`config.mk`:
```
export PLATFORM = ihp-sg13g2
export DESIGN_NAME = lfsr_gen_flat
export DESIGN_NICKNAME = d
export VERILOG_FILES = /design/src/rtl/lfsr_pkg.sv /design/src/rtl/lfsr_gen_if.sv /design/src/rtl/lfsr_step.sv /design/src/rtl/lfsr_gen.sv /design/src/flat_wrapper.sv
export SDC_FILE = /design/constraint.sdc
export NUM_CORES = 1
export LEC_CHECK = 0
export ABC_AREA = 1
export BUFFER_PORTS_ARGS = -buffer_cell sg13g2_buf_2
export CAP_MARGIN = 20
export CORE_ASPECT_RATIO = 1.1
export CORE_UTILIZATION = 50
export DETAILED_ROUTE_END_ITERATION = 10
export PLACE_DENSITY = 0.84
export RECOVER_POWER = 100
export SLEW_MARGIN = 0
export SYNTH_ARGS = -nofsm -noshare
export SYNTH_HDL_FRONTEND = slang
export SYNTH_SLANG_ARGS = --single-unit
```
`constraint.sdc`:
```
create_clock -name clk -period 0.9 [get_ports clk]
set_clock_uncertainty 0.05 [all_clocks]
set_input_delay 0.225 -clock clk [delete_from_list [all_inputs] [get_ports clk]]
set_output_delay 0.225 -clock clk [all_outputs]
set_load 0.005 [all_outputs]
```
`src/rtl/lfsr_pkg.sv`:
```
// Shared types and constants for the lfsr_gen pseudo-random generator slice.
package lfsr_pkg;

  typedef enum logic [1:0] {
    IDLE  = 2'd0,
    FREE  = 2'd1,
    BURST = 2'd2
  } lfsr_state_e;

  // Maximal-length Galois feedback masks for common widths
  localparam logic [3:0]  TAPS_W4  = 4'hC;
  localparam logic [7:0]  TAPS_W8  = 8'hB8;
  localparam logic [15:0] TAPS_W16 = 16'hB400;
  localparam logic [31:0] TAPS_W32 = 32'h80200003;

endpackage

```
`src/rtl/lfsr_gen_if.sv`:
```
// Valid/ready stream carrying random words from lfsr_gen to its consumer.
interface lfsr_gen_if #(
  parameter int OUT_W = 8
);
  logic             rnd_valid;
  logic             rnd_ready;
  logic [OUT_W-1:0] rnd_data;

  modport master (output rnd_valid, output rnd_data, input rnd_ready);
  modport slave  (input rnd_valid, input rnd_data, output rnd_ready);
endinterface

```
`src/rtl/lfsr_step.sv`:
```
// Combinational Galois LFSR advance by NSTEPS single steps (right shift, zero fill,
// XOR TAPS when the shifted-out bit is 1).
module lfsr_step #(
  parameter int               WIDTH  = 16,
  parameter logic [WIDTH-1:0] TAPS   = 16'hB400,
  parameter int               NSTEPS = 1
) (
  input  logic [WIDTH-1:0] cur_state_s,
  output logic [WIDTH-1:0] nxt_state_s
);

  function automatic logic [WIDTH-1:0] step1(input logic [WIDTH-1:0] s);
    return {1'b0, s[WIDTH-1:1]} ^ (s[0] ? TAPS : {WIDTH{1'b0}});
  endfunction

  logic [WIDTH-1:0] chain_s;

  // Unrolled chain of single steps, all within one cycle
  always_comb begin
    chain_s = cur_state_s;
    for (int i = 0; i < NSTEPS; i++) begin
      chain_s = step1(chain_s);
    end
    nxt_state_s = chain_s;
  end

endmodule

```
`src/rtl/lfsr_gen.sv`:
```
// Seedable Galois LFSR generator with free-run / counted-burst stream output.
// Build option LFSR_LEAP_EN: advance OUT_W steps per handshake instead of one.
module lfsr_gen
  import lfsr_pkg::*;
#(
  parameter int               WIDTH        = 16,
  parameter logic [WIDTH-1:0] TAPS         = TAPS_W16,
  parameter logic [WIDTH-1:0] SEED_DEFAULT = 16'h0001,
  parameter int               OUT_W        = 8,
  parameter int               CNT_W        = 8
) (
  input  logic             clk,
  input  logic             rst_n,
  input  logic             seed_we,
  input  logic [WIDTH-1:0] seed,
  input  logic             mode,
  input  logic             start,
  input  logic             stop,
  input  logic [CNT_W-1:0] burst_len,
  lfsr_gen_if.master       rnd,
  output logic             busy,
  output logic             done,
  output logic             lockup,
  input  logic             lockup_clr
);

`ifdef LFSR_LEAP_EN
  localparam int NSTEPS = OUT_W;
`else
  localparam int NSTEPS = 1;
`endif

  localparam logic [CNT_W-1:0] CNT_ONE = {{(CNT_W-1){1'b0}}, 1'b1};

  lfsr_state_e      fsm_r, fsm_s;
  logic [CNT_W-1:0] cnt_r, cnt_s;
  logic [WIDTH-1:0] state_r, state_s, step_s;
  logic             run_r, done_r, done_s, lockup_r, lockup_s;
  logic             hs_s, seed_zero_s;

  lfsr_step #(
    .WIDTH (WIDTH),
    .TAPS  (TAPS),
    .NSTEPS(NSTEPS)
  ) u_step (
    .cur_state_s(state_r),
    .nxt_state_s(step_s)
  );

  assign hs_s        = run_r & rnd.rnd_ready;
  assign seed_zero_s = (seed == {WIDTH{1'b0}});

  // Run control: start/stop commands, burst counting and done generation
  always_comb begin
    fsm_s  = fsm_r;
    cnt_s  = cnt_r;
    done_s = 1'b0;
    case (fsm_r)
      IDLE: begin
        if (start && !stop) begin
          if (!mode) begin
            fsm_s = FREE;
          end else if (burst_len != {CNT_W{1'b0}}) begin
            fsm_s = BURST;
            cnt_s = burst_len;
          end else begin
            done_s = 1'b1;
          end
        end else begin
          fsm_s = IDLE;
        end
      end
      FREE: begin
        if (stop) fsm_s = IDLE;
        else      fsm_s = FREE;
      end
      BURST: begin
        // The last accepted word completes the burst even when stop coincides
        if (hs_s) begin
          cnt_s = cnt_r - CNT_ONE;
          if (cnt_r == CNT_ONE) begin
            fsm_s  = IDLE;
            done_s = 1'b1;
          end else if (stop) begin
            fsm_s = IDLE;
          end else begin
            fsm_s = BURST;
          end
        end else if (stop) begin
          fsm_s = IDLE;
        end else begin
          fsm_s = BURST;
        end
      end
      default: begin
        fsm_s = IDLE;
      end
    endcase
  end

  // Generator state and sticky lockup flag; a seed load beats a same-cycle step
  always_comb begin
    if (seed_we) begin
      state_s = seed_zero_s ? SEED_DEFAULT : seed;
    end else if (hs_s) begin
      state_s = step_s;
    end else begin
      state_s = state_r;
    end

    if (seed_we && seed_zero_s) begin
      lockup_s = 1'b1;
    end else if (lockup_clr) begin
      lockup_s = 1'b0;
    end else begin
      lockup_s = lockup_r;
    end
  end

  // Registers, including the registered stream/status outputs
  always_ff @(posedge clk) begin
    if (!rst_n) begin
      fsm_r    <= IDLE;
      cnt_r    <= {CNT_W{1'b0}};
      state_r  <= SEED_DEFAULT;
      run_r    <= 1'b0;
      done_r   <= 1'b0;
      lockup_r <= 1'b0;
    end else begin
      fsm_r    <= fsm_s;
      cnt_r    <= cnt_s;
      state_r  <= state_s;
      run_r    <= (fsm_s != IDLE);
      done_r   <= done_s;
      lockup_r <= lockup_s;
    end
  end

  assign rnd.rnd_valid = run_r;
  assign rnd.rnd_data  = state_r[OUT_W-1:0];
  assign busy          = run_r;
  assign done          = done_r;
  assign lockup        = lockup_r;

endmodule

```
`src/flat_wrapper.sv`:
```
// flat-port wrapper written by rule: the top's interface ports become plain ports
module lfsr_gen_flat import lfsr_pkg::*;
#(
  parameter int               WIDTH        = 16,
  parameter logic [WIDTH-1:0] TAPS         = TAPS_W16,
  parameter logic [WIDTH-1:0] SEED_DEFAULT = 16'h0001,
  parameter int               OUT_W        = 8,
  parameter int               CNT_W        = 8
)
  (clk, rst_n, seed_we, seed, mode, start, stop, burst_len, busy, done, lockup, lockup_clr, rnd_rnd_valid, rnd_rnd_data, rnd_rnd_ready);
  lfsr_gen_if #(.OUT_W(OUT_W)) rnd_i ();
  input  logic clk;
  input  logic rst_n;
  input  logic seed_we;
  input  logic [WIDTH-1:0] seed;
  input  logic mode;
  input  logic start;
  input  logic stop;
  input  logic [CNT_W-1:0] burst_len;
  output logic busy;
  output logic done;
  output logic lockup;
  input  logic lockup_clr;
  output wire logic [$bits(rnd_i.rnd_valid)-1:0] rnd_rnd_valid;
  output wire logic [$bits(rnd_i.rnd_data)-1:0] rnd_rnd_data;
  input wire logic [$bits(rnd_i.rnd_ready)-1:0] rnd_rnd_ready;
  assign rnd_rnd_valid = rnd_i.rnd_valid;
  assign rnd_rnd_data = rnd_i.rnd_data;
  assign rnd_i.rnd_ready = rnd_rnd_ready;
  lfsr_gen #(.WIDTH(WIDTH), .TAPS(TAPS), .SEED_DEFAULT(SEED_DEFAULT), .OUT_W(OUT_W), .CNT_W(CNT_W)) u_core (.clk(clk), .rst_n(rst_n), .seed_we(seed_we), .seed(seed), .mode(mode), .start(start), .stop(stop), .burst_len(burst_len), .rnd(rnd_i), .busy(busy), .done(done), .lockup(lockup), .lockup_clr(lockup_clr));
endmodule
```
# Word-level counts from Yosys, hierarchy flattened
# Cells that the tools add are included.
[word_totals] wordCells=52 in_bits=32 output_inout_bits=12 reg_bits=29
[op_classes] n_eq_ne=7 n_addsub=1 n_reduce_logical=11 bitwise_logic=2 muxes=25
[op_table] operator="16-bit two-way mux" n=4
[op_table] operator="8-bit two-way mux" n=4
[op_table] operator="16-bit logical NOT" n=1
[op_table] operator="8-bit case mux with 2 select lines" n=1
[op_table] operator="15-bit by 16-bit bitwise XOR with 16-bit output" n=1
[op_table] operator="2-bit two-way mux" n=6
[op_table] operator="8-bit by 1-bit == test with 1-bit output (second input constant)" n=1
[op_table] operator="1-bit two-way mux" n=8
[op_table] operator="2-bit nonzero test" n=4
[op_table] operator="8-bit nonzero test" n=1
[op_table] operator="8-bit by 1-bit subtractor with 8-bit output (second input constant)" n=1
[op_table] operator="2-bit by 1-bit inequality test with 1-bit output (second input constant)" n=3
[op_table] operator="2-bit case mux with 3 select lines" n=1
[op_table] operator="5-bit AND reduction" n=1
[op_table] operator="2-bit by 1-bit == test with 1-bit output (second input constant)" n=1
[op_table] operator="2-bit == test (second input constant)" n=1
[op_table] operator="1-bit logical AND" n=2
[op_table] operator="2-bit logical NOT" n=1
[op_table] operator="2-bit inequality test (second input constant)" n=1
[op_table] operator="1-bit case mux with 2 select lines" n=1
[op_table] operator="1-bit AND" n=1
[op_table] operator="1-bit logical NOT" n=1

# Logic depth before layout (Yosys ltp)
# Gate-level depths: netlist of the first run.
[depth] ltp_word=6 mapped_depth=9 mapped_depth_nobuf=9

# Cells and area by module
# From an unflattened synthesis of the first run, not the netlist that was laid out.
[unflattened] hier_cells=250 area_unflattened_um2=3338.5
[by_module_without_submodules] module="lfsr_gen" area_per_inst_um2=3200.6 instances=1 cells_each=234
[by_module_without_submodules] module="lfsr_step" area_per_inst_um2=137.9 instances=1 cells_each=16

# Worst setup path after synthesis of the first run
# Ideal clock, no wire load.
[synth_timing] path_type="input -> register" start="input rnd_rnd_ready" end="register u_core.cnt_r[1]" path_stages=7 arrival_time_ps=793 setup_ps=119 slack_ps=-62 required_ps=731 n_path_buf=0 cell_sequence="nand2_2 inv_1 nand2_2 nor2b_1 nor2_2 nand3_1 nor2b_1"
[synth_between] elab_chain_cells=3
[synth_rtl] item="start: declaration" line_no="flat_wrapper.sv:26" rtl="input wire logic [$bits(rnd_i.rnd_ready)-1:0] rnd_rnd_ready;"
[synth_rtl] item="1-bit AND" line_no="lfsr_gen.sv:50" rtl="assign hs_s = run_r & rnd.rnd_ready;"
[synth_rtl] item="2-bit by 1-bit inequality test with 1-bit output (no line)"
[synth_rtl] item="5-bit AND reduction (no line)"
[synth_rtl] item="end signal: assignment" line_no="lfsr_gen.sv:124" rtl="cnt_r <= {CNT_W{1'b0}};"
[synth_rtl] item="end signal: assignment" line_no="lfsr_gen.sv:131" rtl="cnt_r <= cnt_s;"
[synth_rtl] item="end: declaration" line_no="lfsr_gen.sv:36" rtl="logic [CNT_W-1:0] cnt_r, cnt_s;"
# Every way passes these cells.
# A chain may end at the register's enable or synchronous reset.

# Worst setup path in the final report of the first run
[layout_timing] start="register u_core.fsm_r[1]" end="register u_core.cnt_r[5]"
[layout_between] elab_chain_cells=3 elab_cells_between_ends=9
[layout_rtl] item="start: declaration" line_no="lfsr_gen.sv:35" rtl="lfsr_state_e fsm_r, fsm_s;"
[layout_rtl] item="start signal: assignment" line_no="lfsr_gen.sv:130" rtl="fsm_r <= fsm_s;"
[layout_rtl] item="2-bit == test / 2-bit logical NOT (equally long branches)" line_no="lfsr_gen.sv:58" rtl="case (fsm_r)"
[layout_rtl] item="2-bit by 1-bit inequality test with 1-bit output (no line) (tied with other cells)"
[layout_rtl] item="5-bit AND reduction (no line)"
# Parallel ways exist; a longest one is shown, timed or not.

==> key figures, run 1 <==
Status
  – Outcome: finished with violations
  – Failing checks: setup timing

Finish
  – Design area: 4850 µm²
  – Post-route insts no fill: 390
  – Final antenna diode count: 0
  – Layout fillers: 217
  – Synth-to-layout area growth: 50.9%
  – Share of layout cells above drive strength 1: between 30% and 40%
  – # nets final: 417
  – Post-layout util: 80.6%

CTS
  – H-Tree Level Count: 3
  – Clock Tree Root: buf_4
  – CTS buffer count: 9
  – CTS tree: built
  – Hold Buf Count CTS: 0
  – CTS Buffer Depth: 2
  – Worst-path clk slew: around 0.040 ns
  – Clock Latency Late Sink: about 0.22 ns
  – TritonCTS Sinks: 29

STA
  – Slew @ Worst Pin: ~0.23 ns
  – Setup TNS: -1.37 ns
  – Worst hold slack: ~0.17 ns
  – Slew margin rel.: 90.9%
  – Count of final hold-check violations: 0
  – Slew Viols, Final: 0
  – Max-fanout violation count: 0
  – Final setup viols: 21
  – Period Utilization, post-route: 117%
  – Min cycle time layout: 1.06 ns
  – Fmax: 946 MHz
  – Unrepaired setup endpoints after global routing: yes
  – Setup WS post-layout: -0.157 ns

Yosys
  – Dominant synthesized flop cell: dfrbpq_1
  – Area contributors post-synth: dfrbpq_1, nand2_1, a21oi_1
  – Mux contribution to synthesized area: 0%
  – Post-synthesis compound-gate area fraction: ~15%
  – Mapped cell area: 3220 µm²
  – Largest family of logic cells by synthesized area: simple AND/OR/NAND/NOR gates
  – Post-synth top cells: nand2_1, dfrbpq_1, nor2_1
  – Ys Warns: 1
  – Post-synth top area cell: dfrbpq_1
  – FF+latch count, synth: 29
  – Synth unique cells: 23
  – Post-synthesis simple-gate area fraction: 31.5%
  – Most common cell in the netlist: nand2_1
  – Sequential area share after synthesis: 44.2%
  – Synth top area share: 44.2%
  – Average cell area after synthesis: roughly 13 µm²
  – Cells after synthesis: 242
  – XOR/XNOR Fraction of Synth Area: 1.81%

Setup path
  – Max FO, Critical Path: 4
  – Reg-to-Reg Start: u_core.fsm_r[1]
  – R2r setup slk: -0.16 ns
  – CP required: roughly 0.94 ns
  – CP endpoint kind: register
  – Worst R2R End: u_core.cnt_r[5]
  – Worst setup SP type: register
  – Cells on worst reg2reg path: 9
  – Kind of critical path: reg -> reg
  – Worst path arrival time: 1.10 ns

Detailed routing
  – Router iterations before antenna repair: 4
  – Via Count: 2136
  – Antenna viol nets, final: 0
  – WL per Instance: 21.4 µm
  – Drc violations: 0
  – DR iter-0 viols: about 150
  – Final WL: roughly 8400 µm
  – Routed vias/inst: 5.48

GRT
  – GRT Metal3 Usage: 11.5%
  – Grt total ovfl: 0
  – First-pass GRT wire length: 11500 µm
  – Vias in the first global route: 2011
  – Metal4 Usage GRT: less than 1%
  – Initial antenna violation count: 0
  – Metal2 Usage GRT: 20.6%
  – GRT Total Usage: under 10%
  – Most Crowded Layer GR: Metal2
  – Pin count of the biggest net entering global routing: 9

Hold path
  – Hold depth: 3
  – WHS Endpoint: u_core.lockup
  – Min-Delay Path Class: in -> reg
  – Hold Startpoint: lockup_clr

Place
  – Dpl cell area: 4260 µm²
  – Port bufs: 43
  – DP Wirelength: approximately 5700 µm
  – Post-Place Cells: 359
  – Post-place setup slack: -0.237 ns
  – Gpl congestion: 0.472

Power
  – Leakage: 118 nW
  – Pwr Total: 3.12 mW
  – Cell Pwr Density: 642 nW/µm²
  – Max VDD drop: 5.80 mV

Die
  – Die Y-Extent: 119 µm
  – Tapcells: 0
  – Initial core utilization: a little over half
  – IO Pins: 44
  – Core area: 6020 µm²
  – # rows: 21
  – Die X-Extent: 111 µm
  – Die area: around 13000 µm²

Run
  – Max_cap viols: 0
==> worst max-delay path: stages, from the launching register on <==
cell and delay (ns):
dfrbpq_2 0.21, inv_4 0.03, nor2_2 0.10, buf_2 0.11, inv_4 0.04, buf_2 0.09, nor2_2 0.07, nor2_2 0.05
nand2_1 0.04, nor2b_1 0.13
==> cell type report <==
type	count	area [µm²]	area share, %
Multi-Input combinational cell	177	1730	35.6
Timing Repair Buffer	120	1180	24.4
Tie cell	29	210	4.34
Inverter	19	118	2.43
Clock inverter	3	16.3	0.337
Sequential cell	29	1440	29.6
Clock buffer	13	160	3.29
==> per-layer routing <==
| metal | wire length (µm) | up-vias |
|---|---|---|
| Metal3 | 3210 | 103 |
| Metal1 | - | 1083 |
| Metal2 | 4490 | 948 |
| Metal4 | 643 | 2 |
| Metal5 | 5 | - |
==> what timing repair did <==
| item | CTS | global route |
|---|---|---|
| resized for setup | 15 | 50 |
| setup buffers | 11 | 6 |
| setup endpoints to repair | 23 | 29 |
| pin swaps | 12 | 28 |
| hold endpoints to repair | 0 | 0 |
==> worst max-delay path by stage <==
stage                    startpoint              end  cells after the start
floorplan           u_core.fsm_r[1]  u_core.cnt_r[1]                      7
global placement       burst_len[6]  u_core.cnt_r[3]                      8
detailed placement     burst_len[4]  u_core.cnt_r[7]                      9
CTS                 u_core.fsm_r[1]  u_core.cnt_r[3]                      8
global route        u_core.fsm_r[1]  u_core.cnt_r[5]                      9
finish              u_core.fsm_r[1]  u_core.cnt_r[5]                      9
==> registers in the layout, indices dropped and copies added (netlist names) <==
signal and cells:
u_core.busy 1, u_core.fsm_r 2, u_core.done 1, u_core.state_r 16, u_core.cnt_r 8, u_core.lockup 1
==> power breakdown <==
part / internal (mW) / total (mW) / switching (mW)
registers: 1.83 / 1.86 / 0.0364
clock network: 0.425 / 0.762 / 0.337
logic: 0.239 / 0.491 / 0.252
total: 2.49 / 3.12 / 0.625
==> cell families after synthesis <==
group	Yosys count
AND/OR/NAND/NOR	124
XOR/XNOR	4
AO/OA/AOI/OAI	49
flip-flops	29
buffers and inverters	35
other	1
==> cells in the final DEF, fill, tap and decap left out, types with 7 or more instances in the layout <==
| cell | count |
|---|---|
| a21oi_1 | 14 |
| a21oi_2 | 8 |
| a22oi_1 | 10 |
| buf_1 | 66 |
| buf_2 | 43 |
| buf_4 | 10 |
| buf_8 | 14 |
| dfrbpq_1 | 21 |
| dfrbpq_2 | 8 |
| inv_1 | 18 |
| nand2_1 | 32 |
| nand2_2 | 17 |
| nand3_1 | 7 |
| nor2_1 | 19 |
| nor2_2 | 12 |
| o21ai_1 | 14 |
| tiehi | 29 |
(Power assumes the default switching activity.)
==> inputs of run 2 (changes only) <==
==> constraint.sdc (replaced) <==
create_clock -name clk -period 0.9 [get_ports clk]
set_clock_uncertainty 0.05 [all_clocks]
set_input_delay 0.135 -clock clk [delete_from_list [all_inputs] [get_ports clk]]
set_output_delay 0.135 -clock clk [all_outputs]
set_load 0.005 [all_outputs]
==> key figures, run 2 (synthesis results as in run 1) <==
Hold path
  – Min-Delay Path Class: in -> reg (unchanged)

Detailed routing
  – Wl on Metal2: 4140 µm (was 4490 µm)
  – Metal4 WL: 364 µm (was 643 µm)
  – DR iter-0 viols: 150 (was 148)
  – Drc violations: 0 (unchanged)
  – Antenna viol nets, final: 0 (unchanged)
  – Routed vias/inst: 5.28 (was 5.48)
  – WL per Instance: 19.9 µm (was 21.4 µm)
  – Metal3 Wirelength: 2800 µm (was 3210 µm)
  – Router iterations before antenna repair: 4 (unchanged)
  – Final WL: 7310 µm (was 8350 µm)
  – Via Count: 1944 (was 2136)

Finish
  – Final antenna diode count: 0 (unchanged)
  – # nets final: 399 (was 417)
  – Max FFs per register: 16 (unchanged)
  – Top flop regs: u_core.state_r (16), u_core.cnt_r (8), u_core.fsm_r (2) (unchanged)
  – Post-layout util: 75.4% (was 80.6%)
  – Commonest non-fill, non-tap cell in the layout: buf_2 (was buf_1)
  – Synth-to-layout area growth: 41.2% (was 50.9%)
  – Design area: 4540 µm² (was 4850 µm²)
  – Layout fillers: 288 (was 217)
  – Share of layout cells above drive strength 1: 29.3% (was 32.1%)
  – Most frequent cells in the layout: buf_2, buf_1, nand2_1, tiehi, dfrbpq_1 (was buf_1, buf_2, nand2_1, tiehi, dfrbpq_1)
  – Biggest register: u_core.state_r (unchanged)

Run
  – Max_cap viols: 0 (unchanged)

Setup path
  – Max FO, Critical Path: 7 (was 4)
  – Worst setup SP type: register (unchanged)
  – Kind of critical path: reg -> reg (unchanged)
  – Worst path arrival time: 1.12 ns (was 1.10 ns)
  – CP required: 0.93 ns (was 0.94 ns)
  – CP endpoint kind: register (unchanged)

Status
  – Outcome: finished with violations (unchanged)
  – Failing checks: setup timing (unchanged)

STA
  – Fmax: 923 MHz (was 946 MHz)
  – Slew Viols, Final: 0 (unchanged)
  – Min cycle time layout: 1.08 ns (was 1.06 ns)
  – Setup WS post-layout: -0.183 ns (was -0.157 ns)
  – Max-fanout violation count: 0 (unchanged)
  – Unrepaired setup endpoints after global routing: yes (unchanged)
  – Period Utilization, post-route: 120% (was 117%)
  – Count of final hold-check violations: 0 (unchanged)
  – Final setup viols: 23 (was 21)
  – Slew margin rel.: 91.5% (was 90.9%)
  – Slew @ Worst Pin: 0.212 ns (was 0.228 ns)

Power
  – Reg power frac: 62.3% (was 59.8%)
  – Cell Pwr Density: 657 nW/µm² (was 642 nW/µm²)
  – Leakage: 121 nW (was 118 nW)
  – Combinational power share: 14.2% (was 15.7%)
  – Clk pwr share: 23.5% (was 24.5%)
  – Internal Power: 2.40 mW (was 2.49 mW)
  – Max VDD drop: 6.27 mV (was 5.80 mV)
  – Psw: 0.579 mW (was 0.625 mW)
  – Sw frac: 19.4% (was 20.1%)
  – Pwr Total: 2.98 mW (was 3.12 mW)

Die
  – Initial core utilization: 53.4% (unchanged)
  – # rows: 21 (unchanged)
  – Die Y-Extent: 119 µm (unchanged)
  – Core area: 6020 µm² (unchanged)
  – IO Pins: 44 (unchanged)
  – Die area: 13300 µm² (unchanged)
  – Die X-Extent: 111 µm (unchanged)
  – Tapcells: 0 (unchanged)

CTS
  – Worst-path clk slew: 0.04 ns (about the same)
  – Clock Tree Root: buf_4 (unchanged)
  – CTS tree: built (unchanged)
  – CTS buffer count: 9 (unchanged)
  – Hold Buf Count CTS: 0 (unchanged)
  – Clock Latency Late Sink: 0.21 ns (was 0.22 ns)
  – CTS Buffer Depth: 2 (unchanged)
  – TritonCTS Sinks: 29 (unchanged)
  – H-Tree Level Count: 3 (unchanged)

GRT
  – Pin count of the biggest net entering global routing: 9 (unchanged)
  – GRT Total Usage: 7.64% (was 7.81%)
  – Vias in the first global route: 1891 (was 2011)
  – First-pass GRT wire length: 11200 µm (was 11500 µm)
  – Grt total ovfl: 0 (unchanged)
  – Initial antenna violation count: 0 (unchanged)

Place
  – DP Wirelength: 5500 µm (was 5660 µm)
  – Dpl cell area: 4110 µm² (was 4260 µm²)
  – Gpl congestion: 0.473 (was 0.472)
  – Port bufs: 43 (unchanged)
## run 2: changes by cell type in the layout (fill, tap and decap cells not counted), sizes merged
| cell | previous run | this run |
|---|---|---|
| buf | 133 | 111 |
## run 2: what timing repair did
| item | in CTS | in global routing |
|---|---|---|
| setup endpoints to repair | 21 | 24 |
| gates resized for setup | 9 | 37 |
| setup buffers | 8 | 8 |
| pin swaps | 7 | 17 |
## run 2: worst max-delay path: stages, from the launching register on
cell	delay [ns]
dfrbpq_2	0.21
inv_4	0.03
nor2_2	0.10
nand2_2	0.07
nor2b_2	0.10
nor2_2	0.12
buf_2	0.12
o21ai_1	0.07
nor2b_1	0.08
## run 2: power groups by stage
| stage | Clock, mW | Combinational [mW] | Sequential [mW] |
|---|---|---|---|
| after floorplan | 0 | 0.199 | 1.87 |
| after global placement | 0 | 0.361 | 1.87 |
| after detailed placement | 0 | 0.373 | 1.87 |
| after CTS | 0.724 | 0.384 | 1.85 |
| after global routing | 0.791 | 0.471 | 1.86 |
| final | 0.701 | 0.424 | 1.86 |
## run 2: final timing paths
| check | slack [ns] | start | end | depth (start not counted) |
|---|---|---|---|---|
| worst min register to register | 0.25 | u_core.state_r[12] | u_core.state_r[12] | 2 |
| worst min-delay path | 0.06 | rst_n | u_core.done | 3 |
| worst max-delay path | -0.18 | u_core.fsm_r[1] | u_core.cnt_r[1] | 8 |
| worst max register to register | -0.18 | u_core.fsm_r[1] | u_core.cnt_r[1] | 8 |
## run 2: area by class of cell
type / count / area, µm² / share of cell area [%]
tie cells: 29 / 210 / 4.64
clock inverters: 3 / 16.3 / 0.360
multi-input cells: 177 / 1670 / 36.8
repair buffers: 102 / 974 / 21.5
clock buffers: 9 / 131 / 2.88
inverters: 19 / 114 / 2.52
flip-flops and latches: 29 / 1420 / 31.4
## run 2: metal layers
metal / global-route usage [%] / part of all wire, % / vias up
Metal1: - / - / 1041
Metal2: 21.7 / 57 / 839
Metal3: 10.3 / 38 / 64
Metal4: 0 / 5.0 / 0
Metal5: 0 / 0 / -
## run 2: through the flow
step | worst slack, ns | cells | hold slack [ns] | TNS [ns]
finish | -0.183 | 368 | 0.0623 | -1.53
global route | -0.261 | 368 | 0.0475 | -3.10
CTS | -0.117 | 363 | 0.0527 | -0.816
detailed placement | -0.139 | 346 | 0.243 | -1.48
global placement | -0.0820 | 346 | 0.232 | -0.882
floorplan | -0.0322 | 270 | 0.155 | -0.107
==> inputs of run 3 (changes only) <==
--- a/config.mk
+++ b/config.mk
@@ -8,7 +8,7 @@
 export ABC_AREA = 1
 export BUFFER_PORTS_ARGS = -buffer_cell sg13g2_buf_2
 export CAP_MARGIN = 20
-export CORE_ASPECT_RATIO = 1.1
+export CORE_ASPECT_RATIO = 0.75
 export CORE_UTILIZATION = 50
 export DETAILED_ROUTE_END_ITERATION = 10
 export PLACE_DENSITY = 0.84
==> key figures, run 3 (synthesis results as in run 1) <==
Setup path
  – Reg-to-Reg Start: u_core.cnt_r[0] (was u_core.fsm_r[1])
  – Kind of critical path: reg -> reg (unchanged)
  – Most used cell, CP: nand3_1 (was nor2_2)
  – Worst path arrival time: 1.10 ns (was 1.12 ns)
  – Cell Chain, Critical Path: nor2_2 > nand3_1 > nand2_2 > nand3_1 > nand2b_1 > nand2_1 > nor2b_1 (was inv_4 > nor2_2 > nand2_2 > nor2b_2 > nor2_2 > buf_2 > o21ai_1 > nor2b_1)
  – Crit path max-delay family: simple AND/OR/NAND/NOR gates (unchanged)
  – CP max-delay cell: dfrbpq_2 (unchanged)
  – Worst R2R End: u_core.cnt_r[5] (was u_core.cnt_r[1])
  – CP required: 0.95 ns (was 0.93 ns)
  – Max incr delay on CP: 0.19 ns (was 0.21 ns)
  – Worst setup SP type: register (unchanged)
  – CP endpoint kind: register (unchanged)
  – Worst Path Buf+Inv: 0 (was 2)
  – Cells on worst reg2reg path: 7 (was 8)
  – Max FO, Critical Path: 4 (was 7)
  – R2r setup slk: -0.16 ns (was -0.18 ns)

CTS
  – Worst-path clk slew: 0.04 ns (about the same)
  – Clock Latency Late Sink: 0.22 ns (was 0.21 ns)
  – Hold Buf Count CTS: 0 (unchanged)
  – TritonCTS Sinks: 29 (unchanged)
  – CTS buffer count: 9 (unchanged)
  – CTS tree: built (unchanged)
  – CTS Buffer Depth: 2 (unchanged)
  – H-Tree Level Count: 3 (unchanged)
  – Clock Tree Root: buf_4 (unchanged)

Die
  – Die X-Extent: 128 µm (was 111 µm)
  – Core area: 6270 µm² (was 6020 µm²)
  – Die area: 13300 µm² (about the same)
  – # rows: 18 (was 21)
  – IO Pins: 44 (unchanged)
  – Tapcells: 0 (unchanged)
  – Initial core utilization: 51.3% (was 53.4%)
  – Die Y-Extent: 104 µm (was 119 µm)

STA
  – Unrepaired setup endpoints after global routing: yes (unchanged)
  – Max-fanout violation count: 0 (unchanged)
  – Fmax: 946 MHz (was 923 MHz)
  – Period Utilization, post-route: 117% (was 120%)
  – Setup WS post-layout: -0.157 ns (was -0.183 ns)
  – Slew Viols, Final: 0 (unchanged)
  – Worst hold slack: 0.0635 ns (was 0.0623 ns)
  – Slew @ Worst Pin: 0.211 ns (was 0.212 ns)
  – Count of final hold-check violations: 0 (unchanged)
  – Setup TNS: -1.24 ns (was -1.53 ns)
  – Min cycle time layout: 1.06 ns (was 1.08 ns)
  – Final setup viols: 24 (was 23)
  – Slew margin rel.: 91.6% (was 91.5%)

Place
  – DP Wirelength: 5700 µm (was 5500 µm)
  – Port bufs: 43 (unchanged)
  – Gpl congestion: 0.472 (was 0.473)

Detailed routing
  – Wl on Metal2: 4150 µm (was 4140 µm)
  – Via Count: 2012 (was 1944)
  – Metal4 WL: 441 µm (was 364 µm)
  – Metal3 Wirelength: 3160 µm (was 2800 µm)
  – Router iterations before antenna repair: 4 (unchanged)
  – Drc violations: 0 (unchanged)
  – Final WL: 7750 µm (was 7310 µm)
  – DR iter-0 viols: 91 (was 150)
  – Antenna viol nets, final: 0 (unchanged)
  – Routed vias/inst: 5.47 (was 5.28)
  – WL per Instance: 21.1 µm (was 19.9 µm)
  – DR top layer: Metal4 (unchanged)

GRT
  – Grt total ovfl: 0 (unchanged)
  – GRT Total Usage: 7.89% (was 7.64%)
  – Initial antenna violation count: 0 (unchanged)
  – First-pass GRT wire length: 11600 µm (was 11200 µm)
  – Pin count of the biggest net entering global routing: 9 (unchanged)
  – Vias in the first global route: 1989 (was 1891)

Hold path
  – Hold depth: 3 (unchanged)
  – Hold Startpoint: rst_n (unchanged)
  – WHS Endpoint: u_core.fsm_r[1] (was u_core.done)
  – Min-Delay Path Class: in -> reg (unchanged)

Run
  – Max_cap viols: 0 (unchanged)

Finish
  – Commonest non-fill, non-tap cell in the layout: buf_1 (was buf_2)
  – # nets final: 395 (was 399)
  – Max FFs per register: 16 (unchanged)
  – Biggest register: u_core.state_r (unchanged)
  – Synth-to-layout area growth: 42.0% (was 41.2%)
  – Post-layout util: 72.8% (was 75.4%)
  – Most frequent cells in the layout: buf_1, buf_2, nand2_1, tiehi, dfrbpq_1 (was buf_2, buf_1, nand2_1, tiehi, dfrbpq_1)
  – Top flop regs: u_core.state_r (16), u_core.cnt_r (8), u_core.fsm_r (2) (unchanged)
  – Final antenna diode count: 0 (unchanged)
  – Share of layout cells above drive strength 1: 30.4% (was 29.3%)

Power
  – Pwr Total: 3.07 mW (was 2.98 mW)
  – Max VDD drop: 7.02 mV (was 6.27 mV)
  – Leakage: 135 nW (was 121 nW)
  – Cell Pwr Density: 674 nW/µm² (was 657 nW/µm²)

Status
  – Failing checks: setup timing (unchanged)
  – Outcome: finished with violations (unchanged)
==> run 3: changes by cell type in the layout (fill, tap and decap cells not counted), moves of 3 or more <==
cell,change
nand2_2,+7
nor2_2,+3
buf_1,+10
buf_2,-8
nor2_1,-3
nand2_1,-7
dfrbpq_2,+4
dfrbpq_1,-4
==> run 3: per-stage QoR <==
step                      worst slack [ns]  cell area [µm²]  std cells
after floorplan                    -0.0322             3420        270
after CTS                          -0.0724             4350        364
after detailed placement            -0.121             4110        348
after global placement              -0.112             4110        348
after global routing                -0.242             4570        368
final                               -0.157             4570        368
==> run 3: area by class of cell <==
cell class	count	area (µm²)
multi-input cells	177	1710
flip-flops and latches	29	1430
fillers	303	1710
tie cells	29	210
repair buffers	98	916
clock buffers	13	160
clock inverters	3	16.3
inverters	19	116
==> run 3: worst min-delay path, delay by kind of cell <==
family / cells / cell delay, ns
buffers and inverters: 2 / 0.11
and+or+nand+nor: 1 / 0.06
==> run 3: worst max-delay path by stage <==
| stage | slack (ns) | end | from | cells after the start |
|---|---|---|---|---|
| after floorplan | -0.03 | u_core.cnt_r[1] | u_core.fsm_r[1] | 7 |
| after global placement | -0.11 | u_core.cnt_r[5] | mode | 9 |
| after detailed placement | -0.12 | u_core.cnt_r[5] | mode | 9 |
| after CTS | -0.07 | u_core.cnt_r[2] | u_core.fsm_r[1] | 8 |
| after global routing | -0.24 | u_core.cnt_r[5] | u_core.cnt_r[2] | 7 |
| final | -0.16 | u_core.cnt_r[5] | u_core.cnt_r[0] | 7 |
==> run 3: routing by layer <==
layer	track usage, %	up-vias
Metal1	-	1034
Metal2	20.1	899
Metal3	12.2	79
Metal4	0.215	0
Metal5	0	-
==> run 3: power breakdown <==
part,internal (mW),switching (mW)
registers,1.82,0.0373
clock network,0.425,0.350
logic,0.204,0.235
total,2.45,0.622
==> run 3: what timing repair did <==
item                                   CTS  global route
setup buffers                            0             5
pin swaps                                8            23
gates resized for setup                 18            43
endpoints found under the hold margin    0             0
setup endpoints to repair               21            25
